This run uses the ASAP7 PDK with modified .lib files. The gates' delay, capacitance and power values were changed, so the results differ from those of the original ASAP7. The other PDK files (.lef, .gds, wire RC) are unchanged.

**src/rtl/ras_driver.sv**
```systemverilog
// Command-side initiator for a return address stack: turns fetch call/return/branch
// events and branch resolutions into registered push/pop/branch/close commands.
module ras_driver #(
    parameter int WIDTH       = 32,
    parameter int DEPTH       = 16,
    parameter int INSTR_BYTES = 4
) (
    input  logic                       clk,
    input  logic                       reset,
    input  logic                       f_valid,
    output logic                       f_ready,
    input  logic                       f_call,
    input  logic                       f_ret,
    input  logic                       f_branch,
    input  logic [WIDTH-1:0]           f_pc,
    input  logic                       res_valid,
    input  logic                       res_mispredict,
    output logic                       ras_push,
    output logic                       ras_pop,
    output logic                       ras_branch,
    output logic                       ras_close_valid,
    output logic                       ras_close_invalid,
    output logic [WIDTH-1:0]           ras_din,
    input  logic [WIDTH-1:0]           ras_dout,
    output logic                       pred_valid,
    output logic [WIDTH-1:0]           pred_target,
    output logic [$clog2(DEPTH+1)-1:0] occupancy,
    output logic                       err_underflow,
    output logic                       err_overflow,
    output logic                       err_spurious
);

    localparam int OW = $clog2(DEPTH + 1);
    localparam logic [OW:0]      FULL = (OW + 1)'(DEPTH);
    localparam logic [WIDTH-1:0] STEP = WIDTH'(INSTR_BYTES);

    typedef enum logic {IDLE, SPEC} state_t;

    state_t        state;
    state_t        state_next;
    logic [OW-1:0] snap;
    logic          pend;
    logic          pend_zero;
    logic          pred_zero;

    logic          accept;
    logic          resolve;
    logic          flush;
    logic          do_push;
    logic          do_pop;
    logic [OW:0]   eff;
    logic [OW:0]   eff_next;

    // occupancy lags the command outputs by a cycle, so decisions use the count
    // including the commands currently on the bus
    always_comb begin
        f_ready    = 1'b1;
        accept     = 1'b0;
        resolve    = 1'b0;
        flush      = 1'b0;
        do_push    = 1'b0;
        do_pop     = 1'b0;
        eff        = {1'b0, occupancy} + {{OW{1'b0}}, ras_push} - {{OW{1'b0}}, ras_pop};
        eff_next   = eff;
        state_next = state;

        if (res_valid && res_mispredict)
            f_ready = 1'b0;
        if (f_branch && (state == SPEC || res_valid))
            f_ready = 1'b0;

        accept   = f_valid && f_ready;
        resolve  = res_valid && (state == SPEC);
        flush    = resolve && res_mispredict;
        do_push  = accept && f_call && (eff < FULL);
        do_pop   = accept && f_ret && (eff != '0);
        eff_next = eff + {{OW{1'b0}}, do_push} - {{OW{1'b0}}, do_pop};

        case (state)
            IDLE:    if (accept && f_branch) state_next = SPEC;
            SPEC:    if (res_valid) state_next = IDLE;
            default: state_next = IDLE;
        endcase
    end

    always_ff @(posedge clk or negedge reset) begin
        if (!reset) begin
            state <= IDLE;
        end else begin
            state <= state_next;
        end
    end

    // commands, occupancy bookkeeping and the snapshot used to undo a mispredicted window
    always_ff @(posedge clk or negedge reset) begin
        if (!reset) begin
            ras_push          <= 1'b0;
            ras_pop           <= 1'b0;
            ras_branch        <= 1'b0;
            ras_close_valid   <= 1'b0;
            ras_close_invalid <= 1'b0;
            ras_din           <= '0;
            occupancy         <= '0;
            snap              <= '0;
            err_underflow     <= 1'b0;
            err_overflow      <= 1'b0;
            err_spurious      <= 1'b0;
        end else begin
            ras_push          <= do_push;
            ras_pop           <= do_pop;
            ras_branch        <= accept && f_branch;
            ras_close_valid   <= resolve && !res_mispredict;
            ras_close_invalid <= flush;
            if (do_push)
                ras_din <= f_pc + STEP;
            occupancy <= flush ? snap : eff[OW-1:0];
            if (accept && f_branch)
                snap <= eff_next[OW-1:0];
            if (accept && f_ret && eff == '0)
                err_underflow <= 1'b1;
            if (accept && f_call && eff >= FULL)
                err_overflow <= 1'b1;
            if (res_valid && state == IDLE)
                err_spurious <= 1'b1;
        end
    end

    // two-stage prediction pipe; a flush kills whatever is in flight
    always_ff @(posedge clk or negedge reset) begin
        if (!reset) begin
            pend       <= 1'b0;
            pend_zero  <= 1'b0;
            pred_valid <= 1'b0;
            pred_zero  <= 1'b0;
        end else begin
            pend       <= accept && f_ret && !flush;
            pend_zero  <= !do_pop;
            pred_valid <= pend && !flush;
            pred_zero  <= pend_zero;
        end
    end

    assign pred_target = (pred_valid && !pred_zero) ? ras_dout : '0;

endmodule

```
**config.mk**
```make
export PLATFORM = asap7
export DESIGN_NAME = ras_driver
export DESIGN_NICKNAME = d
export VERILOG_FILES = /design/src/rtl/ras_driver.sv
export SDC_FILE = /design/constraint.sdc
export NUM_CORES = 1
export LEC_CHECK = 0
export ABC_AREA = 1
export ABC_CLOCK_PERIOD_IN_PS = 620
export BUFFER_PORTS_ARGS = -buffer_cell BUFx4_ASAP7_75t_R
export CAP_MARGIN = 20
export CORE_MARGIN = 1
export CORE_UTILIZATION = 46
export CORNER = WC
export CTS_CLUSTER_DIAMETER = 15
export DETAILED_ROUTE_END_ITERATION = 6
export PLACE_DENSITY = 0.79
export SETUP_SLACK_MARGIN = 50.0
export SLEW_MARGIN = 0
export SYNTH_ARGS = -nofsm -noshare
export SYNTH_HDL_FRONTEND = slang
export SYNTH_SLANG_ARGS = --single-unit
export WC_NLDM_LIB_FILES = /design/modified/asap7sc7p5t_AO_RVT_SS_nldm_211120.lib /design/modified/asap7sc7p5t_INVBUF_RVT_SS_nldm_220122.lib /design/modified/asap7sc7p5t_OA_RVT_SS_nldm_211120.lib /design/modified/asap7sc7p5t_SIMPLE_RVT_SS_nldm_211120.lib /design/modified/asap7sc7p5t_SEQ_RVT_SS_nldm_220123.lib
```
**constraint.sdc**
```tcl
# times in ps, capacitances in fF
create_clock -name clk -period 620 [get_ports clk]
set_input_delay 62 -clock clk [delete_from_list [all_inputs] [get_ports clk]]
set_output_delay 62 -clock clk [all_outputs]
set_load 2 [all_outputs]
```
**asap7_excerpts/config.mk**
```make
# From asap7/config.mk (excerpt)
# The design's config.mk overrides what is set with ?=.
export DONT_USE_CELLS          = *x1p*_ASAP7* *xp*_ASAP7*
export DONT_USE_CELLS          += SDF* ICG*
export IO_PLACER_H             ?= M4
export IO_PLACER_V             ?= M5
export PLACE_DENSITY ?= 0.60
export MIN_ROUTING_LAYER       ?= M2
export MIN_CLK_ROUTING_LAYER   ?= M4
export MAX_ROUTING_LAYER       ?= M7
```
**asap7_excerpts/tech.lef**
```lef
# From asap7/lef/asap7_tech_1x_201209.lef (excerpt)
LAYER M2
  TYPE ROUTING ;
  DIRECTION HORIZONTAL ;
  WIDTH 0.018 ;
  PITCH 0.045 0.036 ;
END M2
LAYER M3
  TYPE ROUTING ;
  DIRECTION VERTICAL ;
  PITCH 0.036 ;
  WIDTH 0.018 ;
END M3
LAYER M4
  TYPE ROUTING ;
  DIRECTION HORIZONTAL ;
  PITCH 0.048 ;
  WIDTH 0.024 ;
END M4
LAYER M5
  TYPE ROUTING ;
  DIRECTION VERTICAL ;
  PITCH 0.048 ;
  WIDTH 0.024 ;
END M5
LAYER M6
  TYPE ROUTING ;
  DIRECTION HORIZONTAL ;
  PITCH 0.064 ;
  WIDTH 0.032 ;
END M6
LAYER M7
  TYPE ROUTING ;
  DIRECTION VERTICAL ;
  PITCH 0.064 ;
  WIDTH 0.032 ;
  TYPE ROUTING ;
  DIRECTION VERTICAL ;
END M7
# From asap7/lef/asap7sc7p5t_28_R_1x_220121a.lef (excerpt)
SITE asap7sc7p5t
  CLASS CORE ;
  SIZE 0.054 BY 0.270 ;
END asap7sc7p5t
```
**asap7_excerpts/setRC.tcl**
```tcl
# From asap7/setRC.tcl (excerpt)
# Resistance in kohm and capacitance in fF, per um of wire. Final timing uses extracted values instead.
set_layer_rc -layer M2 -resistance 4.62311E-02 -capacitance 1.84542E-01
set_layer_rc -layer M3 -resistance 3.63251E-02 -capacitance 1.53955E-01
set_layer_rc -layer M4 -resistance 2.03083E-02 -capacitance 1.89434E-01
set_layer_rc -layer M5 -resistance 1.93005E-02 -capacitance 1.71593E-01
set_layer_rc -layer M6 -resistance 1.18619E-02 -capacitance 1.76146E-01
set_layer_rc -layer M7 -resistance 1.25311E-02 -capacitance 1.47030E-01
set_wire_rc -signal -resistance 3.23151E-02 -capacitance 1.73323E-01
set_wire_rc -clock -resistance 5.13971E-02 -capacitance 1.44549E-01
```
**asap7_excerpts/modified/cells.lib**
```liberty
/* modified .lib (not the original values) */
/* An excerpt, not the whole library; the values are the modified ones that the flow read. Cells:
   for some kinds of gate, the type with the most total area after synthesis (run 1). It also covers
   part of the worst setup path after synthesis (run 1). Delay tables are given for some arcs of
   that path, cut to the rows and columns near its slews and loads. Where several tables fit an
   arc's edges, the slowest sets its delay; tables that set no delay on this path are left out.
   Further tables are examples, with their first few index points only. Units and nominal
   conditions, the same in each file, are given once. Everything else is left out. */
/* /design/modified/asap7sc7p5t_AO_RVT_SS_nldm_211120.lib (modified) */
library (asap7sc7p5t_AO_RVT_SS_nldm_211120) {
  delay_model : table_lookup;
  capacitive_load_unit (1,ff);
  leakage_power_unit : "1pW";
  time_unit : "1ps";
  voltage_unit : "1V";
  nom_voltage : 0.63;
  lu_table_template (delay_template_7x7_x1) {
    variable_1 : input_net_transition;
    variable_2 : total_output_net_capacitance;
  }
  power_lut_template (power_template_7x7_x1) {
    variable_1 : input_transition_time;
    variable_2 : total_output_net_capacitance;
  }
  cell (AO21x1_ASAP7_75t_R) {
    area : 0.08748;
    leakage_power () {
      value : 1005.21;
    }
    pin (Y) {
      direction : output;
      function : "(A1 * A2) + (B)";
      internal_power () {
        related_pin : "B";
        when : "(!A1 * !A2)";
        rise_power (power_template_7x7_x1) {
          index_1 ("5, 10, 20");
          index_2 ("0.72, 1.44");
          values ( \
            "0.0635769, 0.0656625", \
            "0.0617353, 0.0639016", \
            "0.0583493, 0.0602661" \
          );
        }
      }
    }
    pin (A1) {
      direction : input;
      capacitance : 0.514506;
    }
    pin (A2) {
      direction : input;
      capacitance : 0.528252;
    }
    pin (B) {
      direction : input;
      capacitance : 0.529141;
    }
  }
  cell (AOI22x1_ASAP7_75t_R) {
    area : 0.1458;
    pin (Y) {
      direction : output;
      function : "(!A1 * !B1) + (!A1 * !B2) + (!A2 * !B1) + (!A2 * !B2)";
      timing () {
        related_pin : "B2";
        timing_sense : negative_unate;
        timing_type : combinational;
        when : "(!A1 * !A2 * B1)";
        cell_fall (delay_template_7x7_x1) {
          index_1 ("10, 20, 40");
          index_2 ("0.72, 1.44");
          values ( \
            "10.7151, 13.1412", \
            "13.2217, 15.6019", \
            "17.3591, 20.393" \
          );
        }
      }
    }
    pin (A1) {
      direction : input;
      capacitance : 0.987656;
    }
    pin (A2) {
      direction : input;
      capacitance : 1.12209;
    }
    pin (B1) {
      direction : input;
      capacitance : 0.901128;
    }
    pin (B2) {
      direction : input;
      capacitance : 1.03835;
    }
  }
}
/* /design/modified/asap7sc7p5t_INVBUF_RVT_SS_nldm_220122.lib (modified) */
library (asap7sc7p5t_INVBUF_RVT_SS_nldm_211120) {
  lu_table_template (delay_template_7x7_x1) {
    variable_1 : input_net_transition;
    variable_2 : total_output_net_capacitance;
  }
  cell (BUFx12f_ASAP7_75t_R) {
    area : 0.26244;
    pin (Y) {
      direction : output;
      function : "A";
      timing () {
        related_pin : "A";
        timing_sense : positive_unate;
        timing_type : combinational;
        cell_rise (delay_template_7x7_x1) {
          index_1 ("5, 10, 20, 40");
          index_2 ("5.76, 11.52");
          values ( \
            "22.5915, 26.8442", \
            "24.6466, 28.9004", \
            "28.5751, 32.8012", \
            "35.586, 39.8512" \
          );
        }
      }
    }
    pin (A) {
      direction : input;
      capacitance : 2.41513;
    }
  }
  cell (BUFx2_ASAP7_75t_R) {
    area : 0.0729;
    leakage_power () {
      value : 1414.43;
    }
    pin (Y) {
      direction : output;
      function : "A";
    }
    pin (A) {
      direction : input;
      capacitance : 0.562215;
    }
  }
  cell (INVx1_ASAP7_75t_R) {
    area : 0.04374;
    leakage_power () {
      value : 275.792;
    }
    pin (Y) {
      direction : output;
      function : "!A";
      timing () {
        related_pin : "A";
        timing_sense : negative_unate;
        timing_type : combinational;
        cell_fall (delay_template_7x7_x1) {
          index_1 ("10, 20, 40, 80");
          index_2 ("0.72, 1.44, 2.88, 5.76");
          values ( \
            "8.53273, 11.4537, 17.4347, 29.2477", \
            "11.3231, 14.6737, 20.6199, 32.4864", \
            "15.2685, 20.0035, 27.1356, 38.9916", \
            "20.5909, 27.4167, 37.4236, 52.1424" \
          );
        }
      }
    }
    pin (A) {
      direction : input;
      capacitance : 0.578766;
    }
  }
}
/* /design/modified/asap7sc7p5t_OA_RVT_SS_nldm_211120.lib (modified) */
library (asap7sc7p5t_OA_RVT_SS_nldm_211120) {
  lu_table_template (delay_template_7x7_x1) {
    variable_1 : input_net_transition;
    variable_2 : total_output_net_capacitance;
  }
  cell (OA21x2_ASAP7_75t_R) {
    area : 0.10206;
    leakage_power () {
      value : 1372.62;
    }
    pin (Y) {
      direction : output;
      function : "(A1 * B) + (A2 * B)";
      timing () {
        related_pin : "A1";
        timing_sense : positive_unate;
        timing_type : combinational;
        cell_rise (delay_template_7x7_x1) {
          index_1 ("5, 10");
          index_2 ("1.44, 2.88");
          values ( \
            "32.9151, 39.2395", \
            "34.584, 40.9171" \
          );
        }
      }
    }
    pin (A1) {
      direction : input;
      capacitance : 0.569436;
    }
    pin (A2) {
      direction : input;
      capacitance : 0.602646;
    }
    pin (B) {
      direction : input;
      capacitance : 0.590085;
    }
  }
}
/* /design/modified/asap7sc7p5t_SIMPLE_RVT_SS_nldm_211120.lib (modified) */
library (asap7sc7p5t_SIMPLE_RVT_SS_nldm_211120) {
  lu_table_template (delay_template_7x7_x1) {
    variable_1 : input_net_transition;
    variable_2 : total_output_net_capacitance;
  }
  power_lut_template (power_template_7x7_x1) {
    variable_1 : input_transition_time;
    variable_2 : total_output_net_capacitance;
  }
  cell (AND2x2_ASAP7_75t_R) {
    area : 0.08748;
    pin (Y) {
      direction : output;
      function : "(A * B)";
      timing () {
        related_pin : "B";
        timing_sense : positive_unate;
        timing_type : combinational;
        cell_fall (delay_template_7x7_x1) {
          index_1 ("10, 20, 40");
          index_2 ("1.44, 2.88, 5.76");
          values ( \
            "25.0107, 28.9144, 35.5213", \
            "27.9781, 31.8798, 38.5018", \
            "33.9551, 37.7853, 44.3322" \
          );
        }
      }
    }
    pin (A) {
      direction : input;
      capacitance : 0.416171;
    }
    pin (B) {
      direction : input;
      capacitance : 0.456061;
    }
  }
  cell (AND3x1_ASAP7_75t_R) {
    area : 0.08748;
    leakage_power () {
      value : 1040.38;
    }
    pin (Y) {
      direction : output;
      function : "(A * B * C)";
      internal_power () {
        related_pin : "C";
        rise_power (power_template_7x7_x1) {
          index_1 ("5, 10, 20");
          index_2 ("0.72, 1.44, 2.88");
          values ( \
            "0.0678476, 0.0703689, 0.0729613", \
            "0.0662285, 0.0686937, 0.0712835", \
            "0.063973, 0.0662821, 0.0688163" \
          );
        }
      }
    }
    pin (A) {
      direction : input;
      capacitance : 0.510261;
    }
    pin (B) {
      direction : input;
      capacitance : 0.475354;
    }
    pin (C) {
      direction : input;
      capacitance : 0.474619;
    }
  }
  cell (FAx1_ASAP7_75t_R) {
    area : 0.20412;
    leakage_power () {
      value : 1494.52;
    }
    pin (CON) {
      direction : output;
      function : "(!A * !B) + (!A * !CI) + (!B * !CI)";
      timing () {
        related_pin : "CI";
        timing_sense : negative_unate;
        timing_type : combinational;
        when : "(!A * B)";
        cell_rise (delay_template_7x7_x1) {
          index_1 ("10, 20, 40");
          index_2 ("0.72, 1.44");
          values ( \
            "21.6894, 28.7318", \
            "23.6895, 30.7371", \
            "28.2377, 35.18" \
          );
        }
      }
    }
    pin (SN) {
      direction : output;
      function : "(A * B * !CI) + (A * !B * CI) + (!A * B * CI) + (!A * !B * !CI)";
    }
    pin (A) {
      direction : input;
      capacitance : 1.58053;
    }
    pin (B) {
      direction : input;
      capacitance : 1.72938;
    }
    pin (CI) {
      direction : input;
      capacitance : 1.31233;
    }
  }
  cell (NAND2x1_ASAP7_75t_R) {
    area : 0.08748;
    leakage_power () {
      value : 693.532;
    }
    pin (Y) {
      direction : output;
      function : "(!A) + (!B)";
      timing () {
        related_pin : "A";
        timing_sense : negative_unate;
        timing_type : combinational;
        cell_fall (delay_template_7x7_x1) {
          index_1 ("40, 80");
          index_2 ("0.72, 1.44");
          values ( \
            "23.6409, 28.9341", \
            "30.0902, 37.0822" \
          );
        }
      }
    }
    pin (A) {
      direction : input;
      capacitance : 0.989642;
    }
    pin (B) {
      direction : input;
      capacitance : 0.989155;
    }
  }
  cell (NOR2x1_ASAP7_75t_R) {
    area : 0.08748;
    leakage_power () {
      value : 595.113;
    }
    pin (Y) {
      direction : output;
      function : "(!A * !B)";
      timing () {
        related_pin : "A";
        timing_sense : negative_unate;
        timing_type : combinational;
        cell_rise (delay_template_7x7_x1) {
          index_1 ("20, 40");
          index_2 ("1.44, 2.88");
          values ( \
            "27.5149, 38.5733", \
            "33.2111, 44.8293" \
          );
        }
      }
    }
    pin (A) {
      direction : input;
      capacitance : 0.836782;
    }
    pin (B) {
      direction : input;
      capacitance : 0.850532;
    }
  }
  cell (OR2x2_ASAP7_75t_R) {
    area : 0.08748;
    leakage_power () {
      value : 768.693;
    }
    pin (Y) {
      direction : output;
      function : "(A) + (B)";
      timing () {
        related_pin : "A";
        timing_sense : positive_unate;
        timing_type : combinational;
        cell_fall (delay_template_7x7_x1) {
          index_1 ("10, 20");
          index_2 ("1.44, 2.88");
          values ( \
            "40.1794, 45.8901", \
            "42.9589, 48.6676" \
          );
        }
      }
    }
    pin (A) {
      direction : input;
      capacitance : 0.383158;
    }
    pin (B) {
      direction : input;
      capacitance : 0.394325;
    }
  }
  cell (TIEHIx1_ASAP7_75t_R) {
    area : 0.04374;
    leakage_power () {
      value : 0.575545;
    }
    pin (H) {
      direction : output;
      function : "1";
    }
  }
  cell (XOR2x2_ASAP7_75t_R) {
    area : 0.16038;
    leakage_power () {
      value : 1481.19;
    }
    pin (Y) {
      direction : output;
      function : "(A * !B) + (!A * B)";
      timing () {
        related_pin : "A";
        timing_sense : negative_unate;
        timing_type : combinational;
        when : "B";
        cell_rise (delay_template_7x7_x1) {
          index_1 ("5, 10, 20");
          index_2 ("1.44, 2.88");
          values ( \
            "36.146, 40.7065", \
            "37.3824, 41.8969", \
            "39.9093, 44.4649" \
          );
        }
      }
    }
    pin (A) {
      direction : input;
      capacitance : 0.643914;
    }
    pin (B) {
      direction : input;
      capacitance : 0.684879;
    }
  }
}
/* /design/modified/asap7sc7p5t_SEQ_RVT_SS_nldm_220123.lib (modified) */
library (asap7sc7p5t_SEQ_RVT_SS_nldm_220123) {
  lu_table_template (delay_template_7x7) {
    variable_1 : input_net_transition;
    variable_2 : total_output_net_capacitance;
  }
  power_lut_template (passive_power_template_7x1) {
    variable_1 : input_transition_time;
  }
  cell (DFFASRHQNx1_ASAP7_75t_R) {
    area : 0.37908;
    leakage_power () {
      value : 2923.2;
    }
    pin (QN) {
      direction : output;
      function : "IQN";
      timing () {
        related_pin : "CLK";
        timing_sense : non_unate;
        timing_type : rising_edge;
        cell_rise (delay_template_7x7) {
          index_1 ("5, 10");
          index_2 ("1.44, 2.88");
          values ( \
            "75.1877, 87.322", \
            "76.8587, 88.9895" \
          );
        }
      }
    }
    pin (CLK) {
      direction : input;
      capacitance : 0.355865;
      internal_power () {
        when : "(!D * !RESETN * !SETN * !QN)";
        rise_power (passive_power_template_7x1) {
          index_1 ("5, 10, 20");
          values ( \
            "0.169814, 0.168557, 0.166565" \
          );
        }
      }
    }
    pin (D) {
      direction : input;
      capacitance : 0.432805;
    }
    pin (RESETN) {
      direction : input;
      capacitance : 0.5773;
    }
    pin (SETN) {
      direction : input;
      capacitance : 0.841656;
    }
    ff (IQN,IQNN) {
      clear : "!SETN";
      clocked_on : "CLK";
      next_state : "!D";
      preset : "!RESETN";
    }
  }
}
```
The following results are with the modified .lib, not the original.
### The excerpt's cells in the synthesized netlist (run 1)

Instances and area:

| cell | number | total area (µm²) |
|---|---|---|
| DFFASRHQNx1 | 55 | 20.849 |
| AND3x1 | 64 | 5.599 |
| AO21x1 | 44 | 3.849 |
| INVx1 | 77 | 3.368 |
| XOR2x2 | 20 | 3.208 |
| AND2x2 | 30 | 2.624 |
| NOR2x1 | 29 | 2.537 |
| OA21x2 | 10 | 1.021 |
| BUFx2 | 10 | 0.729 |
| AOI22x1 | 3 | 0.437 |
| FAx1 | 2 | 0.408 |
| BUFx12f | 1 | 0.262 |
| NAND2x1 | 3 | 0.262 |
| OR2x2 | 1 | 0.087 |
| TIEHIx1 | 1 | 0.044 |
| types not in the excerpt (17) | 53 | 6.780 |
| total | 403 | 52.065 |

### Worst setup path after synthesis (run 1), arc by arc

OpenSTA, ideal clock, no wires.

| launch | value |
|---|---|
| kind | reg-to-reg |
| launch clock arrival | 0.0 ps |

Arcs:

| cell | arc | edge in and out | input transition (ps) | output load (fF) | cell delay (ps) | arrival at the output (ps) |
|---|---|---|---|---|---|---|
| DFFASRHQNx1 | CLK->QN | rise->rise | 0.0 | 1.47 | 73.8 | 73.8 |
| INVx1 | A->Y | rise->fall | 37.8 | 2.46 | 24.4 | 98.1 |
| AND2x2 | B->Y | fall->fall | 27.4 | 1.36 | 30.0 | 128.1 |
| OR2x2 | A->Y | fall->fall | 12.7 | 1.10 | 39.6 | 167.7 |
| AND2x2 | B->Y | fall->fall | 17.4 | 1.31 | 26.9 | 194.6 |
| FAx1 | CI->CON | fall->rise | 12.6 | 0.58 | 20.8 | 215.4 |
| INVx1 | A->Y | rise->fall | 43.9 | 1.11 | 18.4 | 233.8 |
| AO32x1 | A3->Y | fall->fall | 18.9 | 0.64 | 35.3 | 269.1 |
| XOR2x2 | A->Y | fall->fall | 13.5 | 0.58 | 29.5 | 298.5 |
| INVx1 | A->Y | fall->rise | 11.0 | 3.25 | 24.1 | 322.7 |
| AND3x4 | B->Y | rise->rise | 42.2 | 2.42 | 39.7 | 362.4 |
| BUFx12f | A->Y | rise->rise | 17.3 | 7.43 | 28.7 | 391.2 |
| BUFx3 | A->Y | rise->rise | 17.4 | 8.30 | 45.5 | 436.7 |
| NAND2x1 | A->Y | rise->fall | 48.8 | 1.31 | 29.7 | 466.4 |
| FAx1 | CI->CON | fall->rise | 28.4 | 0.58 | 24.2 | 490.7 |
| INVx1 | A->Y | rise->fall | 43.0 | 2.22 | 24.5 | 515.2 |
| NOR2x1 | A->Y | fall->rise | 26.8 | 1.59 | 30.7 | 545.9 |
| AOI22x1 | B2->Y | rise->fall | 36.9 | 0.64 | 16.4 | 562.3 |
| XOR2x2 | A->Y | fall->rise | 18.5 | 0.51 | 36.6 | 598.9 |
| AO21x1 | A1->Y | rise->rise | 10.6 | 0.43 | 17.7 | 616.5 |

| at the end point | value |
|---|---|
| arrival | 616.5 ps |
| data required time | 590.0 ps |
| setup slack | -26.5 ps |

The following results are with the modified .lib, not the original.
==> results of run 1 <==
## cell usage after synthesis, drive strengths merged, types with 2 or more instances
library cell and n:
INV 80, AND3 66, DFFASRHQN 55, AO21 44, AND2 31, NOR2 30, XOR2 22, BUF 16
AOI21 12, AND4 11, OA21 10, XNOR2 10, AOI22 3, NAND2 3, FA 2
## routing by layer
layer,up-vias,track usage,share of wire
M7,-,0,0
M6,0,0,0
M5,0,0.0306,0.050
M4,82,0.0335,0.097
M3,315,0.193,0.50
M2,2252,0.190,0.35
M1,1658,-,-
## where the power goes
part	total, mW	switching [mW]	internal [mW]
registers	0.122	0.0217	0.101
clock network	0.0311	0.0237	0.00738
logic	0.300	0.155	0.144
total	0.453	0.201	0.252
## worst max path at each step
stage / slack (ps) / startpoint / endpoint / cells past startpoint
after floorplan: 10 / occupancy[0] / snap[4] / 19
after global placement: 18 / occupancy[0] / snap[4] / 18
after detailed placement: 1 / occupancy[0] / snap[4] / 18
after CTS: 6 / occupancy[0] / snap[4] / 18
after global routing: -12 / occupancy[0] / snap[4] / 19
final: 6 / occupancy[0] / snap[4] / 19
## timing repair
action | 4_1_cts | 5_1_grt
resized for setup | 3 | 0
cloned | 0 | 0
hold buffers | 8 | 2
setup endpoints to repair | 20 | 22
setup buffers | 8 | 2
pin swaps | 7 | 5
hold endpoints to repair | 32 | 2
## final cells by class
| cell class | count | area, um^2 |
|---|---|---|
| tap | 78 | 2.27 |
| timing repair buffer | 174 | 17.1 |
| clock inverter | 3 | 0.248 |
| inverter | 80 | 3.65 |
| clock buffer | 5 | 0.365 |
| tie | 55 | 2.41 |
| multi-input combinational | 251 | 26.2 |
| sequential | 55 | 20.8 |
| fill | 628 | 38.4 |
## logic make-up after synthesis
group / count (synthesis)
and+or+nand+nor: 143
buffers and inverters: 96
AOI/OAI and AO/OA: 74
DFF: 55
xor gates and xnor gates: 32
adders and majority gates: 2
other: 1
## worst min-delay path, delay by kind of cell
| kind | cells | cell delay, ps |
|---|---|---|
| AND/OR/NAND/NOR | 1 | 25 |
| AO/OA/AOI/OAI | 1 | 19 |
| buffers and inverters | 1 | 36 |
## stage by stage
stage,utilization,instances,hold WS [ps]
3_3_place_gp,0.635,673,58.7
2_1_floorplan,-,457,36.6
4_1_cts,0.653,697,3.43
5_1_grt,0.655,701,2.00
6_report,0.655,701,10.6
3_5_place_dp,0.635,673,59.6
==> results.md, run 1 <==
- Outcome: finished clean
- Most frequent cells in the layout: 150 x BUFx4, 73 x INVx1, 64 x AND3x1
- Nets: 696
- Combinational family with the most area after synthesis: simple AND/OR/NAND/NOR gates
- Worst-Margin Slew: 256 ps
- Vert. Die Dim: 12.6 um
- #FFs+latches synth: 55
- Die area: 160 um^2
- Ant. Diodes: 0
- Post-synthesis sequential area ratio: 0.400
- CP endpoint kind: flop
- Total I/O pin count: 151
- RSZ-0062 raised after global routing: true
- Hold EP: ras_din[1]
- Synth-to-Final Area Change: 40.3%
- M3 routed wirelength: 601 um
- Worst hold start: f_pc[1]
- Post-route DRC: 0
- Worst reg-to-reg path cell count: 19
- CP Launch Type: flop
- Clock buffer depth: 2
- Post-route cell area: 73.0 um^2
- Row cnt: 39
- Yosys warnings: 1
- Mapped cell area: 52.1 um^2
- Clk_skew: 11.9 ps
- Worst-Skew Late Latency: 98 ps
- Largest net degree at the start of global routing: 56
- Most flops, register: ras_din
- CP Class: reg2reg
- Max reg flops: 32
- Synth top area share: 0.400
- Setup violators final: 0
- Slew HR: 0.200
- CP max FO: 3
- Vias in the first global route: approximately 4200
- Adder-cell area share of the yosys netlist: 0.00784
- Vias: between 4000 and 5000
- Post-DP HPWL: 975 um
- Simple-gate share of the synthesized area: 0.251
- Netlist cell types: 32
- Cell area power density: 6210 nW/um^2
- Crit-path max cell delay: approximately 100 ps
- CP Cell Sequence: INVx2, AND2x4, OR2x2, AND2x4, FAx1, INVx1, AO32x1, XOR2x2, INVx3, AND2x4, AOI211x1, AO21x1, NAND2x1, FAx1, INVx1, BUFx3, AOI22x1, XOR2x2, AO21x1
- Total gr overflow: 0
- Worst R2R Start: occupancy[0]
- Synth area leader: DFFASRHQNx1
- DRT Wirelength: 1200 um
- Hold crit path type: in2reg
- Post-layout minimum cycle time: 614 ps
- CTS HTree Levels: 2
- Tcrit/Tclk final: 0.990
- RR Endpoint: snap[4]
- GPL Wtd Cong: between 0.5 and 0.6
- Core Footprint: 111 um^2
- Worst IR Drop VDD: 0.00436 V
- Total Power: roughly 0.45 mW
- Worst Hold Depth: 3
- Starting Density: 0.467
- WP data required: 691 ps
- CP dominant cell by count: AND2x4
- Most common cell after layout, fill and taps aside: BUFx4
- Compound-Gate Fraction of Synth Area: 0.142
- CP bufs+invs: 5
- Drt pass-1 iters: 4
- M2 WL: roughly 420 um
- CTS root buf: BUFx2
- Crit path max-delay family: simple AND/OR/NAND/NOR gates
- Max-slew violations: 0
- Final hold vios: 0
- Placed Area: 70.8 um^2
- Global-route wire length before repair: between 1500 and 2000 um
- Die width: between 10 and 15 um
- Vias per cell: 6.14
- Ys async rst share: 1.00
- PnR worst setup slack: between 6 and 7 ps
- Max Cap Viol: 0
- Antenna Violating Nets Remaining: 0
- Main flop type after synthesis: DFFASRHQNx1
- Initial DRC count: 92
- WL/cell: 1.71 um
- Xor/xnor share of the synthesized area: 0.0991
- Reg clk slew, reported paths: 74 ps
- CTS tree: built
- Critical path arrival: 685 ps
- # port buffers: 150
- Synth top area cells: DFFASRHQNx1 40%, AND3x1 11%, AO21x1 7.4%, INVx1 6.5%, XOR2x2 6.2%
- Cts bufs inserted: 5
- Fraction of layout cells with a size suffix above 1: 0.424
- DR WL M4: 116 um
- Post-Synthesis Cells: 403
- F_max: 1.63 GHz
- Post-Place Worst Slack: 1.05 ps
- Largest regs: ras_din x32, occupancy x5, snap x5
- Avg Cell Area, Syn: 0.129 um^2
- Register-to-register setup slack: 6 ps
- Fin Setup TNS: 0 ps
- Critical-path top delay cell: DFFASRHQNx1
- Overall routing resource usage: 0.0916
- Leak pwr: 590 nW
- Sink Count: 55
No activity file was read; power rests on OpenSTA's default activity.
==> run 2, diff against run 1 <==
CORE_UTILIZATION = 34   (was 46)
PLACE_DENSITY = 0.62   (was 0.79)
The following results are with the modified .lib, not the original.
==> run 2 against run 1 <==
Wire length rose by 0.59%. Clock power rose by 14%. Combinational power rose by 3%. First-iteration DRC count rose by 38%. Worst setup slack improved by 9.9 ps. Highest routed layer unchanged.
==> results.md, run 2 (synthesized netlist as in run 1, its figures left out) <==
- Outcome: finished clean
- Initial DRC count: 127 (+38%)
- Synth-to-Final Area Change: 41.6%
- Most flops, register: ras_din
- Sequential Power Share: 0.261 (-0.009)
- Most common cell after layout, fill and taps aside: BUFx4
- CP max FO: 3 (unchanged)
- Critical path arrival: 672 ps (-13 ps)
- Global-route wire length before repair: 1950 um (+0.46%)
- Clock power frac: 0.076 (+0.007)
- Leak pwr: 603 nW (+2.3%)
- Drt pass-1 iters: 3 (-1)
- Clk_skew: 6.06 ps (-5.81 ps)
- CTS HTree Levels: 2 (unchanged)
- Die width: 14.4 um (+14%)
- Crit-path max cell delay: 100 ps (-2 ps)
- Max reg flops: 32 (unchanged)
- Switching share of total power: 0.430 (-0.0124)
- Max Cap Viol: 0 (unchanged)
- Post-route DRC: 0 (unchanged)
- Worst-Skew Late Latency: 92 ps (-5 ps)
- Core Footprint: 150 um^2 (+34%)
- Clock buffer depth: 2 (unchanged)
- M3 routed wirelength: 561 um (-6.7%)
- GPL Wtd Cong: 0.525 (-4.5%)
- CTS tree: built
- Worst IR Drop VDD: 0.00225 V (-48%)
- Die area: 207 um^2 (+29%)
- Cell area power density: 6340 nW/um^2 (+2.1%)
- Reg clk slew, reported paths: 41 ps (-33 ps)
- Vert. Die Dim: 14.4 um (+14%)
- CP Launch Type: flop
- WP data required: 688 ps (-3 ps)
- Most frequent cells in the layout: 156 x BUFx4, 74 x INVx1, 64 x AND3x1
- PnR worst setup slack: 16.3 ps (+9.89 ps)
- Area of the multi-input gates: 26.1 um^2 (-0.22%)
- Final hold vios: 0 (unchanged)
- Row cnt: 45 (+15%)
- Critical-path top delay cell: DFFASRHQNx1
- F_max: 1.66 GHz (+1.6%)
- DRT Wirelength: 1200 um (+0.59%)
- Filler cells: 828 (+32%)
- Vias: 4198 (-2.5%)
- Overall routing resource usage: 0.0713 (-0.0203)
- Starting Density: 0.348 (-0.119)
- CP endpoint kind: flop
- Ant. Diodes: 0 (unchanged)
- Post-Place Worst Slack: 9.53 ps (+8.48 ps)
- CTS root buf: BUFx4
- CP Class: reg2reg
- Vias per cell: 5.89 (-4.2%)
- # port buffers: 150 (unchanged)
- Post-layout minimum cycle time: 604 ps (-9.89 ps)
- WL/cell: 1.69 um (-1.1%)
- RSZ-0062 raised after global routing: true
- M2 WL: 468 um (+12%)
- Post-DP HPWL: 934 um (-4.2%)
- Max-slew violations: 0 (unchanged)
- Logic pwr share: 0.663 (about the same)
- Vias in the first global route: 4097 (-1.8%)
- Setup violators final: 0 (unchanged)
- Antenna Violating Nets Remaining: 0 (unchanged)
- Cts bufs inserted: 5 (unchanged)
- WHS: 4.25 ps (-6.32 ps)
- Fraction of layout cells with a size suffix above 1: 0.422 (-0.00161)
- CP Cell Sequence: AND2x2, OR2x2, AND2x2, FAx1, INVx1, AO32x1, XOR2x2, INVx3, AND2x4, AOI211x1, AO21x1, NAND2x1, FAx1, INVx1, NOR2x1, AOI22x1, XOR2x2, AO21x1
- Worst reg-to-reg path cell count: 18 (-1)
- Total I/O pin count: 151 (unchanged)
- Total Power: 0.467 mW (+3.0%)
- Worst-Margin Slew: 259 ps (+2.53 ps)
- Largest net degree at the start of global routing: 56 (unchanged)
- Slew HR: 0.192 (-0.00790)
- Hold crit path type: in2async
- Int Pwr: 0.265 mW (+5.3%)
- Largest regs: ras_din x32, occupancy x5, snap x5
- Total gr overflow: 0 (unchanged)
- Sink Count: 55 (unchanged)
- NetSw: 0.201 mW (+0.16%)
- DR WL M4: 121 um (+4.3%)
- Nets: 696 (unchanged)
- Tcrit/Tclk final: 0.974 (-0.0159)
- Storage cell area: 20.8 um^2 (unchanged)
## run 2: cell count changes in the layout (fill, tap and decap cells not counted), sizes merged
cell	before	now
INV	83	81
BUF	179	181
## run 2: final timing paths
kind                                    from           endpoint  slack, ps
worst min-delay path                   reset        ras_din[21]          4
max in group asynchronous              reset  ras_close_invalid        561
min in group clk                     f_valid               pend         10
worst max register to register  occupancy[0]            snap[4]         16
worst max-delay path            occupancy[0]            snap[4]         16
worst min register to register     pend_zero          pred_zero         59
## run 2: critical path, delay by kind of cell, from the launching register on
kind,cells,cell delay (ps)
compound gates,5,115
flops,1,100
simple gates,6,182
buf+inv,3,57
xor+xnor,2,76
fa+ha+maj,2,48
## run 2: stage by stage
step / utilization / cells / instance area, um^2 / TNS (ps)
2_1_floorplan: - / 457 / 54.7 / 0
3_3_place_gp: 0.477 / 686 / 71.3 / 0
3_5_place_dp: 0.477 / 686 / 71.3 / 0
4_1_cts: 0.490 / 707 / 73.3 / 0
5_1_grt: 0.493 / 713 / 73.7 / -6.09
6_report: 0.493 / 713 / 73.7 / 0
## run 2: power groups by stage
| stage | clock (mW) | sequential, mW | combinational [mW] |
|---|---|---|---|
| 5_1_grt | 0.0392 | 0.124 | 0.330 |
| 2_1_floorplan | 0 | 0.120 | 0.212 |
| 3_5_place_dp | 0 | 0.124 | 0.289 |
| 3_3_place_gp | 0 | 0.123 | 0.287 |
| 6_report | 0.0354 | 0.122 | 0.310 |
| 4_1_cts | 0.0368 | 0.122 | 0.306 |
## run 2: area by class of cell
| type | count | share of cell area |
|---|---|---|
| timing repair buffer | 174 | 0.235 |
| sequential | 55 | 0.283 |
| clock inverter | 1 | 0.00119 |
| multi-input combinational | 251 | 0.354 |
| tap | 90 | 0.0356 |
| inverter | 80 | 0.0496 |
| tie | 55 | 0.0326 |
| clock buffer | 7 | 0.00910 |
## run 2: repair_timing
action / CTS / global route
hold endpoints to repair: 1 / 2
hold buffers: 1 / 2
resized for setup: 5 / 1
gates cloned: 1 / 0
setup buffers: 11 / 4
setup endpoints to repair: 8 / 5
pin swaps: 4 / 2
## run 2: layer usage
metal / GRT usage / part of all wire / vias up
M1: - / - / 1657
M6: 0 / 0 / 0
M5: 0.0220 / 0.043 / 0
M3: 0.140 / 0.47 / 242
M2: 0.156 / 0.39 / 2237
M4: 0.0310 / 0.10 / 62
M7: 0 / 0 / -
